File: src/rtl/pd_pulse_seq_ctrl.sv
// Phase-flag sequencer for the pulse-state FSM: times pre/pulse/tail intervals and waits for stateover.
// Optional PD_SEQ_REPEAT_EN adds n_rep/rep_cnt and re-arms for n_rep+1 back-to-back runs.
module pd_pulse_seq_ctrl #(
    parameter int CNT_W  = 16,
    parameter int TO_CYC = 1023
) (
    input  logic             dds,
    input  logic             rst,
    input  logic             start,
    input  logic [1:0]       mode,
    input  logic [CNT_W-1:0] t_pre,
    input  logic [CNT_W-1:0] t_pulse,
    input  logic [CNT_W-1:0] t_tail,
    input  logic             stateover,
`ifdef PD_SEQ_REPEAT_EN
    input  logic [7:0]       n_rep,
    output logic [7:0]       rep_cnt,
`endif
    output logic [5:0]       flags,
    output logic             busy,
    output logic             done,
    output logic             err
);

    localparam int TO_W = $clog2(TO_CYC + 1);

    typedef enum logic [2:0] {
        IDLE, ARM, PRE, PULSE, TAIL, WAIT_OVER, DONE
    } state_t;

    state_t           state, state_n;
    logic [CNT_W-1:0] cnt, cnt_n;
    logic [TO_W-1:0]  to_cnt, to_n;
    logic [5:0]       flags_n;
    logic             busy_n, done_n, err_n;
    logic [1:0]       mode_q, mode_n;
    logic [CNT_W-1:0] tpre_q, tpre_n, tpul_q, tpul_n, ttail_q, ttail_n;
`ifdef PD_SEQ_REPEAT_EN
    logic [8:0]       rep_q, rep_n;
    logic [7:0]       nrep_q, nrep_n;
    assign rep_cnt = rep_q[7:0];
`endif

    // A programmed duration of zero still occupies one cycle
    function automatic logic [CNT_W-1:0] at_least_one(input logic [CNT_W-1:0] t);
        return (t == '0) ? CNT_W'(1) : t;
    endfunction

    always_ff @(posedge dds or posedge rst) begin
        if (rst) begin
            state   <= IDLE;
            cnt     <= '0;
            to_cnt  <= '0;
            flags   <= '0;
            busy    <= 1'b0;
            done    <= 1'b0;
            err     <= 1'b0;
            mode_q  <= '0;
            tpre_q  <= '0;
            tpul_q  <= '0;
            ttail_q <= '0;
`ifdef PD_SEQ_REPEAT_EN
            rep_q   <= '0;
            nrep_q  <= '0;
`endif
        end else begin
            state   <= state_n;
            cnt     <= cnt_n;
            to_cnt  <= to_n;
            flags   <= flags_n;
            busy    <= busy_n;
            done    <= done_n;
            err     <= err_n;
            mode_q  <= mode_n;
            tpre_q  <= tpre_n;
            tpul_q  <= tpul_n;
            ttail_q <= ttail_n;
`ifdef PD_SEQ_REPEAT_EN
            rep_q   <= rep_n;
            nrep_q  <= nrep_n;
`endif
        end
    end

    // Outputs are registered: each action listed for a state lands on the edge leaving it,
    // except done, which is raised on entry to DONE so it is visible during that cycle.
    always_comb begin
        state_n = state;
        cnt_n   = cnt;
        to_n    = to_cnt;
        flags_n = flags;
        busy_n  = busy;
        done_n  = 1'b0;
        err_n   = err;
        mode_n  = mode_q;
        tpre_n  = tpre_q;
        tpul_n  = tpul_q;
        ttail_n = ttail_q;
`ifdef PD_SEQ_REPEAT_EN
        rep_n   = rep_q;
        nrep_n  = nrep_q;
`endif
        unique case (state)
            IDLE: begin
                if (start) begin
                    mode_n  = mode;
                    tpre_n  = at_least_one(t_pre);
                    tpul_n  = at_least_one(t_pulse);
                    ttail_n = at_least_one(t_tail);
                    busy_n  = 1'b1;
                    err_n   = 1'b0;
`ifdef PD_SEQ_REPEAT_EN
                    rep_n   = '0;
                    nrep_n  = n_rep;
`endif
                    state_n = ARM;
                end
            end
            ARM: begin
                flags_n = {mode_q[0], 3'b000, mode_q[1], 1'b1};
                cnt_n   = tpre_q;
                state_n = PRE;
            end
            PRE: begin
                if (cnt == CNT_W'(1)) begin
                    flags_n[2] = 1'b1;
                    cnt_n      = tpul_q;
                    state_n    = PULSE;
                end else begin
                    cnt_n = cnt - CNT_W'(1);
                end
            end
            PULSE: begin
                if (cnt == CNT_W'(1)) begin
                    flags_n[4:3] = 2'b11;
                    cnt_n        = ttail_q;
                    state_n      = TAIL;
                end else begin
                    cnt_n = cnt - CNT_W'(1);
                end
            end
            TAIL: begin
                if (cnt == CNT_W'(1)) begin
                    to_n    = '0;
                    state_n = WAIT_OVER;
                end else begin
                    cnt_n = cnt - CNT_W'(1);
                end
            end
            WAIT_OVER: begin
                if (!stateover) begin
`ifdef PD_SEQ_REPEAT_EN
                    done_n = (rep_q == {1'b0, nrep_q});
                    rep_n  = rep_q + 9'd1;
`else
                    done_n = 1'b1;
`endif
                    state_n = DONE;
                end else if (to_cnt == TO_W'(TO_CYC - 1)) begin
                    err_n   = 1'b1;
                    state_n = DONE;
                end else begin
                    to_n = to_cnt + TO_W'(1);
                end
            end
            DONE: begin
                flags_n = '0;
`ifdef PD_SEQ_REPEAT_EN
                if (!err && rep_q != ({1'b0, nrep_q} + 9'd1)) begin
                    state_n = ARM;
                end else begin
                    busy_n  = 1'b0;
                    state_n = IDLE;
                end
`else
                busy_n  = 1'b0;
                state_n = IDLE;
`endif
            end
            default: state_n = IDLE;
        endcase
    end

endmodule

File: config.mk
export PLATFORM = asap7
export DESIGN_NAME = pd_pulse_seq_ctrl
export DESIGN_NICKNAME = d
export VERILOG_FILES = /design/src/rtl/pd_pulse_seq_ctrl.sv
export SDC_FILE = /design/constraint.sdc
export NUM_CORES = 1
export LEC_CHECK = 0
export BUFFER_PORTS_ARGS = -buffer_cell BUFx3_ASAP7_75t_R
export CAP_MARGIN = 10
export CELL_PAD_IN_SITES_DETAIL_PLACEMENT = 0
export CELL_PAD_IN_SITES_GLOBAL_PLACEMENT = 2
export CORE_MARGIN = 1
export CORE_UTILIZATION = 41
export CORNER = BC
export DETAILED_ROUTE_END_ITERATION = 10
export PLACE_DENSITY = 0.87
export SETUP_SLACK_MARGIN = 10.0
export SLEW_MARGIN = 20
export SYNTH_ARGS = -nofsm -noshare
export SYNTH_HDL_FRONTEND = slang
export SYNTH_SLANG_ARGS = --single-unit
File: constraint.sdc
# times in ps, capacitances in fF
create_clock -name dds -period 240 [get_ports dds]
set_input_delay 0 -clock dds [delete_from_list [all_inputs] [get_ports dds]]
set_output_delay 0 -clock dds [all_outputs]
set_load 2 [all_outputs]
==> flow_summary.toml, run 1 <==
[status]
outcome = "completed"

[placed_design]
port_buffers = 62
dpl.hpwl_um = 1120
place_inst = 702
gp_congestion = 0.569
dpl_cell_area_um2 = 82.1

[drt]
first_pass_iters = 4
via_per_inst = 6.34
wirelength_um = 1670
drc_errors = 0
drt_iter0_markers = 145
vias = 5911
wl_per_cell_um = 1.79
ant_nets = 0

[timing]
hold_viol_final = 0
drv_slew = 0
finalSetupTns_ps = 0
relSlewSlack_pct = 80.2
finClkSkew_ps = 4.34
rsz0062_at_grt = "true"
max_freq_mhz = 4380
min_period_over_period_pct = 95.1
worst_pin_slew_ps = 63.4
setup_violations = 0
finalCriticalPeriod_ps = 228

[worst_setup_path]
critPathArrivalTime_ps = 263
crit_path_max_fanout = 14
worst_path_max_delay_cell = "DFFASRHQNx1"
crit_path_end_kind = "register"
crit_type = "register to register"
required_ps = 274
critPathLaunchType = "register"
critical_path.max_stage_delay_ps = 57
path_cells = "BUFx3, INVx2, OR3x1, OR3x2, OA21x2, OA211x2, OAI22x1"

[logic_synthesis]
syn_inst = 454
synth_top_area_share_pct = 47.4
synthArstFlopShare_pct = 100
synth_top_cell_by_area = "DFFASRHQNx1"
yosysWarnings = 1
synth_cell_type_count = 43
synth_seq_cells = 87
synth-main-ff-cell = "DFFASRHQNx1"
synthTopCellsByArea = "DFFASRHQNx1 (47%), OA21x2 (8.7%), NAND2x1 (8.0%), AO21x1 (3.3%), NOR2x1 (2.1%)"
syn_area_per_cell_um2 = 0.153
ys_seq_area_share_pct = 47.4
netlist_area_um2 = 69.6

[global_routing]
grt_pass1_vias = 5430
grt_pass1_wl_um = 2600
overflow = 0
grt_max_degree = 42
grt_usage_pct = 8.88

[die]
die_width_um = 15.0
ios = 63
dieArea_um2 = 226
core_area_um2 = 164
start_util_pct = 42.3
rows = 47
die_h_um = 15.0

[power_and_ir_drop]
p_total_uw = 3170
power.density_nw_per_um2 = 31800
ir_drop_v = 0.00718
p_leak_uw = 0.0527

[job]
cap_viol_max_count = 0

[clock_network]
clock_path_buffers = 2
insertion_delay_ps = 50
cts.clk_slew.worst_paths_ps = 21
tritoncts = "done"
cts_root_buf = "BUFx4"
cts_buffers = 9
h-tree-depth = 3
clock_sinks = 87

[final_layout]
layout_commonest_cell = "BUFx2"
final_cell_mix = "BUFx2 (209), BUFx3 (93), DFFASRHQNx1 (87), TIEHIx1 (87), NAND2x1 (63)"
syn2layout_area_growth_pct = 43.3
instances_no_fill = 933
final_area_um2 = 99.7
final_nets = 888
layout-drive-gt1-share_pct = 52.6
diodes = 0
fin_util_pct = 60.6

[min_path]
hold_path_class = "input pin to async pin"
## worst max-delay path, delay by kind of cell, from the launching register on
| kind | cells | cell delay (ps) |
|---|---|---|
| and+or+nand+nor | 2 | 67 |
| DFF | 1 | 57 |
| buffers and inverters | 2 | 28 |
| AOI/OAI and AO/OA | 3 | 60 |
## final timing paths
kind | endpoint | from | slack (ps) | cells after the start
hold reg to reg | tpre_q[0] | tpre_q[0] | 40 | 1
setup / recovery | cnt[15] | state[0] | 12 | 7
max in group asynchronous | cnt[12] | rst | 203 | 6
setup reg to reg | cnt[15] | state[0] | 12 | 7
hold / removal | to_cnt[3] | rst | 7 | 6
min in group dds | ttail_q[0] | t_tail[14] | 8 | 6
## stage by stage
stage | hold WS [ps] | setup WS, ps
after floorplan | 3.36 | 20.4
after global placement | 14.6 | 13.9
after detailed placement | 15.0 | 11.2
after CTS | -28.7 | 11.3
after global routing | 7.56 | 8.81
final | 7.40 | 11.8
## cell usage after synthesis, drive strengths merged, types with 9 or more instances
cell type / n
OA21: 59
NAND2: 65
NOR2: 18
OR4: 10
AND2: 15
AOI21: 10
BUF: 24
OA211: 12
OAI22: 9
INV: 30
DFFASRHQN: 87
AND3: 15
AO21: 26
## area by class of cell
type | count | area, um2
clock inverters | 5 | 0.467
well taps | 94 | 2.74
multi-input cells | 312 | 33.0
repair buffers | 307 | 24.1
fillers | 841 | 64.8
clock buffers | 11 | 1.27
flip-flops and latches | 87 | 33.0
tie cells | 87 | 3.81
inverters | 30 | 1.36
## report_power, final
| group | total (uW) | switching, uW | internal (uW) | leakage (uW) |
|---|---|---|---|---|
| Sequential | 1110 | 215 | 892 | 0.0104 |
| Clock | 346 | 204 | 142 | 0.00135 |
| Combinational | 1720 | 773 | 945 | 0.0409 |
## cell families (layout without fill, tap and decap cells)
family | after synthesis | in the layout | share of synthesized area (%)
buffers and inverters | 54 | 353 | 5.20
DFF | 87 | 87 | 47.4
AOI/OAI and AO/OA | 144 | 144 | 23.3
and+or+nand+nor | 159 | 159 | 21.9
xor gates and xnor gates | 9 | 9 | 2.18
other | 1 | 87 | 0.0629
## state kept, by name, summed over array words and instances (netlist names)
| name | cells |
|---|---|
| busy | 1 |
| cnt | 16 |
| done | 1 |
| err | 1 |
| flags | 5 |
| mode_q | 2 |
| state | 3 |
| to_cnt | 10 |
| tpre_q | 16 |
| tpul_q | 16 |
| ttail_q | 16 |
## routing by layer
layer | track usage [%] | vias up | routed length [um]
M1 | - | 2264 | -
M2 | 20.2 | 3262 | 627
M3 | 17.8 | 327 | 842
M4 | 2.31 | 58 | 139
M5 | 3.28 | 0 | 62
M6 | 0 | 0 | 0
M7 | 0 | - | 0
## what timing repair did
action / in CTS / in global routing
pin swaps: 0 / 2
gates resized for setup: 1 / 1
setup buffers: 1 / 5
setup endpoints to repair: 2 / 7
hold endpoints to repair: 103 / 51
hold buffers: 146 / 63
No activity file was read; power rests on OpenSTA's default activity.
==> inputs of run 2 (changes only) <==
--- a/config.mk
+++ b/config.mk
@@ -5,12 +5,13 @@
 export SDC_FILE = /design/constraint.sdc
 export NUM_CORES = 1
 export LEC_CHECK = 0
+export ABC_AREA = 1
 export BUFFER_PORTS_ARGS = -buffer_cell BUFx3_ASAP7_75t_R
 export CAP_MARGIN = 10
 export CELL_PAD_IN_SITES_DETAIL_PLACEMENT = 0
 export CELL_PAD_IN_SITES_GLOBAL_PLACEMENT = 2
 export CORE_MARGIN = 1
-export CORE_UTILIZATION = 41
+export CORE_UTILIZATION = 40
 export CORNER = BC
 export DETAILED_ROUTE_END_ITERATION = 10
 export PLACE_DENSITY = 0.87
==> flow_summary.toml, run 2 <==
[logic_synthesis]
synthArstFlopShare_pct = 100
synth_top_cell_by_area = "DFFASRHQNx1"
syn_inst = 561
synth_top_area_share_pct = 42.9
synthTopCellsByArea = "DFFASRHQNx1 (43%), AO21x1 (9.0%), NOR2x1 (7.6%), OAI21x1 (5.2%), AND3x1 (4.4%)"
yosysMostFrequentCell = "DFFASRHQNx1"
ys_seq_area_share_pct = 42.9
ys_top_cells_by_count = "DFFASRHQNx1 (87), AO21x1 (79), INVx1 (70)"
netlist_area_um2 = 76.9
synth-main-ff-cell = "DFFASRHQNx1"
syn_area_per_cell_um2 = 0.137
synth_seq_cells = 87
yosysWarnings = 1
synth_cell_type_count = 37

[timing]
hold_viol_final = 0
drv_slew = 0
finalCriticalPeriod_ps = 224
finClkSkew_ps = 4.19
min_period_over_period_pct = 93.2
finalSetupTns_ps = 0
setup_violations = 0
relSlewSlack_pct = 72.7
max_freq_mhz = 4470
worst_pin_slew_ps = 87.5
rsz0062_at_grt = "false"

[die]
ios = 63
die_width_um = 15.9
die_h_um = 15.9
core_area_um2 = 190
dieArea_um2 = 252
rows = 51
start_util_pct = 40.4

[final_layout]
final_cell_mix = "BUFx2 (180), DFFASRHQNx1 (87), TIEHIx1 (87), AO21x1 (79), BUFx3 (74)"
diodes = 0
final_nets = 942
syn2layout_area_growth_pct = 34.3
layout-drive-gt1-share_pct = 37.3
fin_util_pct = 54.3
layout_commonest_cell = "BUFx2"

[global_routing]
grt_pass1_wl_um = 2830
grt_pass1_vias = 5925
grt_usage_pct = 8.85
overflow = 0
grt_max_degree = 40

[worst_setup_path]
critPathLaunchType = "register"
critPathArrivalTime_ps = 260
required_ps = 276
crit_path_max_fanout = 34
crit_path_end_kind = "register"
crit_type = "register to register"

[power_and_ir_drop]
p_leak_uw = 0.0510
switching_share_pct = 43.7
power.density_nw_per_um2 = 31600
clkPwrFrac_pct = 10.4
netSwitchingPower_uw = 1420
ir_drop_v = 0.00756
seq_power_share_pct = 32.0
power_frac_comb_pct = 57.6
intPower_uw = 1840

[drt]
first_pass_iters = 4
wl_per_cell_um = 1.79
drt_iter0_markers = 140
drc_errors = 0
via_per_inst = 6.17
ant_nets = 0
vias = 6141
wirelength_um = 1780

[clock_network]
h-tree-depth = 3
cts.clk_slew.worst_paths_ps = 22
clock_path_buffers = 2
cts_buffers = 9
tritoncts = "done"
clock_sinks = 87
cts_root_buf = "BUFx4"
insertion_delay_ps = 50

[min_path]
hold_path_class = "input pin to register"

[placed_design]
port_buffers = 62
gp_congestion = 0.571
dpl.hpwl_um = 1230

[job]
cap_viol_max_count = 0

[status]
outcome = "completed"
==> run 2: cell count changes in the layout (fill, tap and decap cells not counted), moves of 9 or more <==
cell / previous run / this run
OA21x2: 59 / 4
AO21x1: 26 / 79
NOR2x1: 17 / 67
INVx1: 27 / 69
BUFx2: 209 / 180
NAND2x1: 63 / 36
OAI21x1: 7 / 34
AND3x1: 14 / 39
BUFx3: 93 / 74
OA211x2: 12 / 2
AOI22x1: 1 / 10
NAND2x2: 2 / 11
XOR2x2: 3 / 12
==> run 2: area by class of cell <==
class / count / area (um2)
tie cells: 87 / 3.81
flip-flops and latches: 87 / 33.0
clock inverters: 5 / 0.889
fillers: 983 / 87.1
multi-input cells: 368 / 37.6
inverters: 77 / 3.62
clock buffers: 11 / 1.17
repair buffers: 258 / 20.3
well taps: 102 / 2.97
==> run 2: worst max-delay path: stages (launching register included) <==
cell	delay, ps
DFFASRHQNx1	71
AND2x2	30
AND3x1	16
INVx1	10
BUFx6f	22
NOR2x1	13
BUFx2	16
AOI21x1	7
BUFx2	14
==> run 2: kinds of logic (layout without fill, tap and decap cells) <==
family          Yosys count  in the layout  share of synthesized area (%)
compound gates          157            157                           21.3
xor+xnor                 12             12                           2.50
buf+inv                 105            351                           8.15
flops                    87             87                           42.9
other cells               1             87                         0.0569
simple gates            199            199                           25.1
==> run 2: through the flow <==
step	area (um2)	setup slack, ps	std cells	total power (uW)	hold slack, ps
final	103	16.4	995	3260	0.798
after global routing	103	11.0	995	3390	0.922
after CTS	102	18.0	976	3240	-4.78
after detailed placement	87.9	20.2	797	2750	10.1
after global placement	87.9	23.4	797	2740	10.1
after floorplan	80.7	36.1	647	2580	-4.25
==> run 2: worst paths after layout <==
kind | from | end | slack, ps | cells past startpoint
min in group asynchronous | rst | tpul_q[11] | 9 | 6
setup / recovery | state[0] | ttail_q[0] | 16 | 8
hold reg to reg | busy | busy | 39 | 1
max in group asynchronous | rst | tpre_q[4] | 197 | 6
hold / removal | t_pulse[9] | tpul_q[0] | 0.8 | 6
setup reg to reg | state[0] | ttail_q[0] | 16 | 8
==> run 2: power groups by stage <==
| stage | combinational (uW) | sequential [uW] | clock, uW |
|---|---|---|---|
| floorplan | 1550 | 1030 | 0 |
| global placement | 1680 | 1070 | 0 |
| detailed placement | 1680 | 1070 | 0 |
| CTS | 1840 | 1050 | 343 |
| global route | 1970 | 1060 | 358 |
| finish | 1880 | 1040 | 339 |
==> run 2: repair_timing <==
action                                  4_1_cts  5_1_grt
gates resized for setup                       0        0
hold buffers                                163       16
setup buffers                                 0        3
endpoints found under the hold margin        77       16
endpoints found under the setup margin        0        2
==> run 2: routing by layer <==
metal	routed length [um]	vias to the layer above	GRT usage, %
M1	-	2413	-
M2	656	3335	20.2
M3	902	329	18.3
M4	154	64	2.39
M5	64	0	2.35
M6	0	0	0
M7	0	-	0
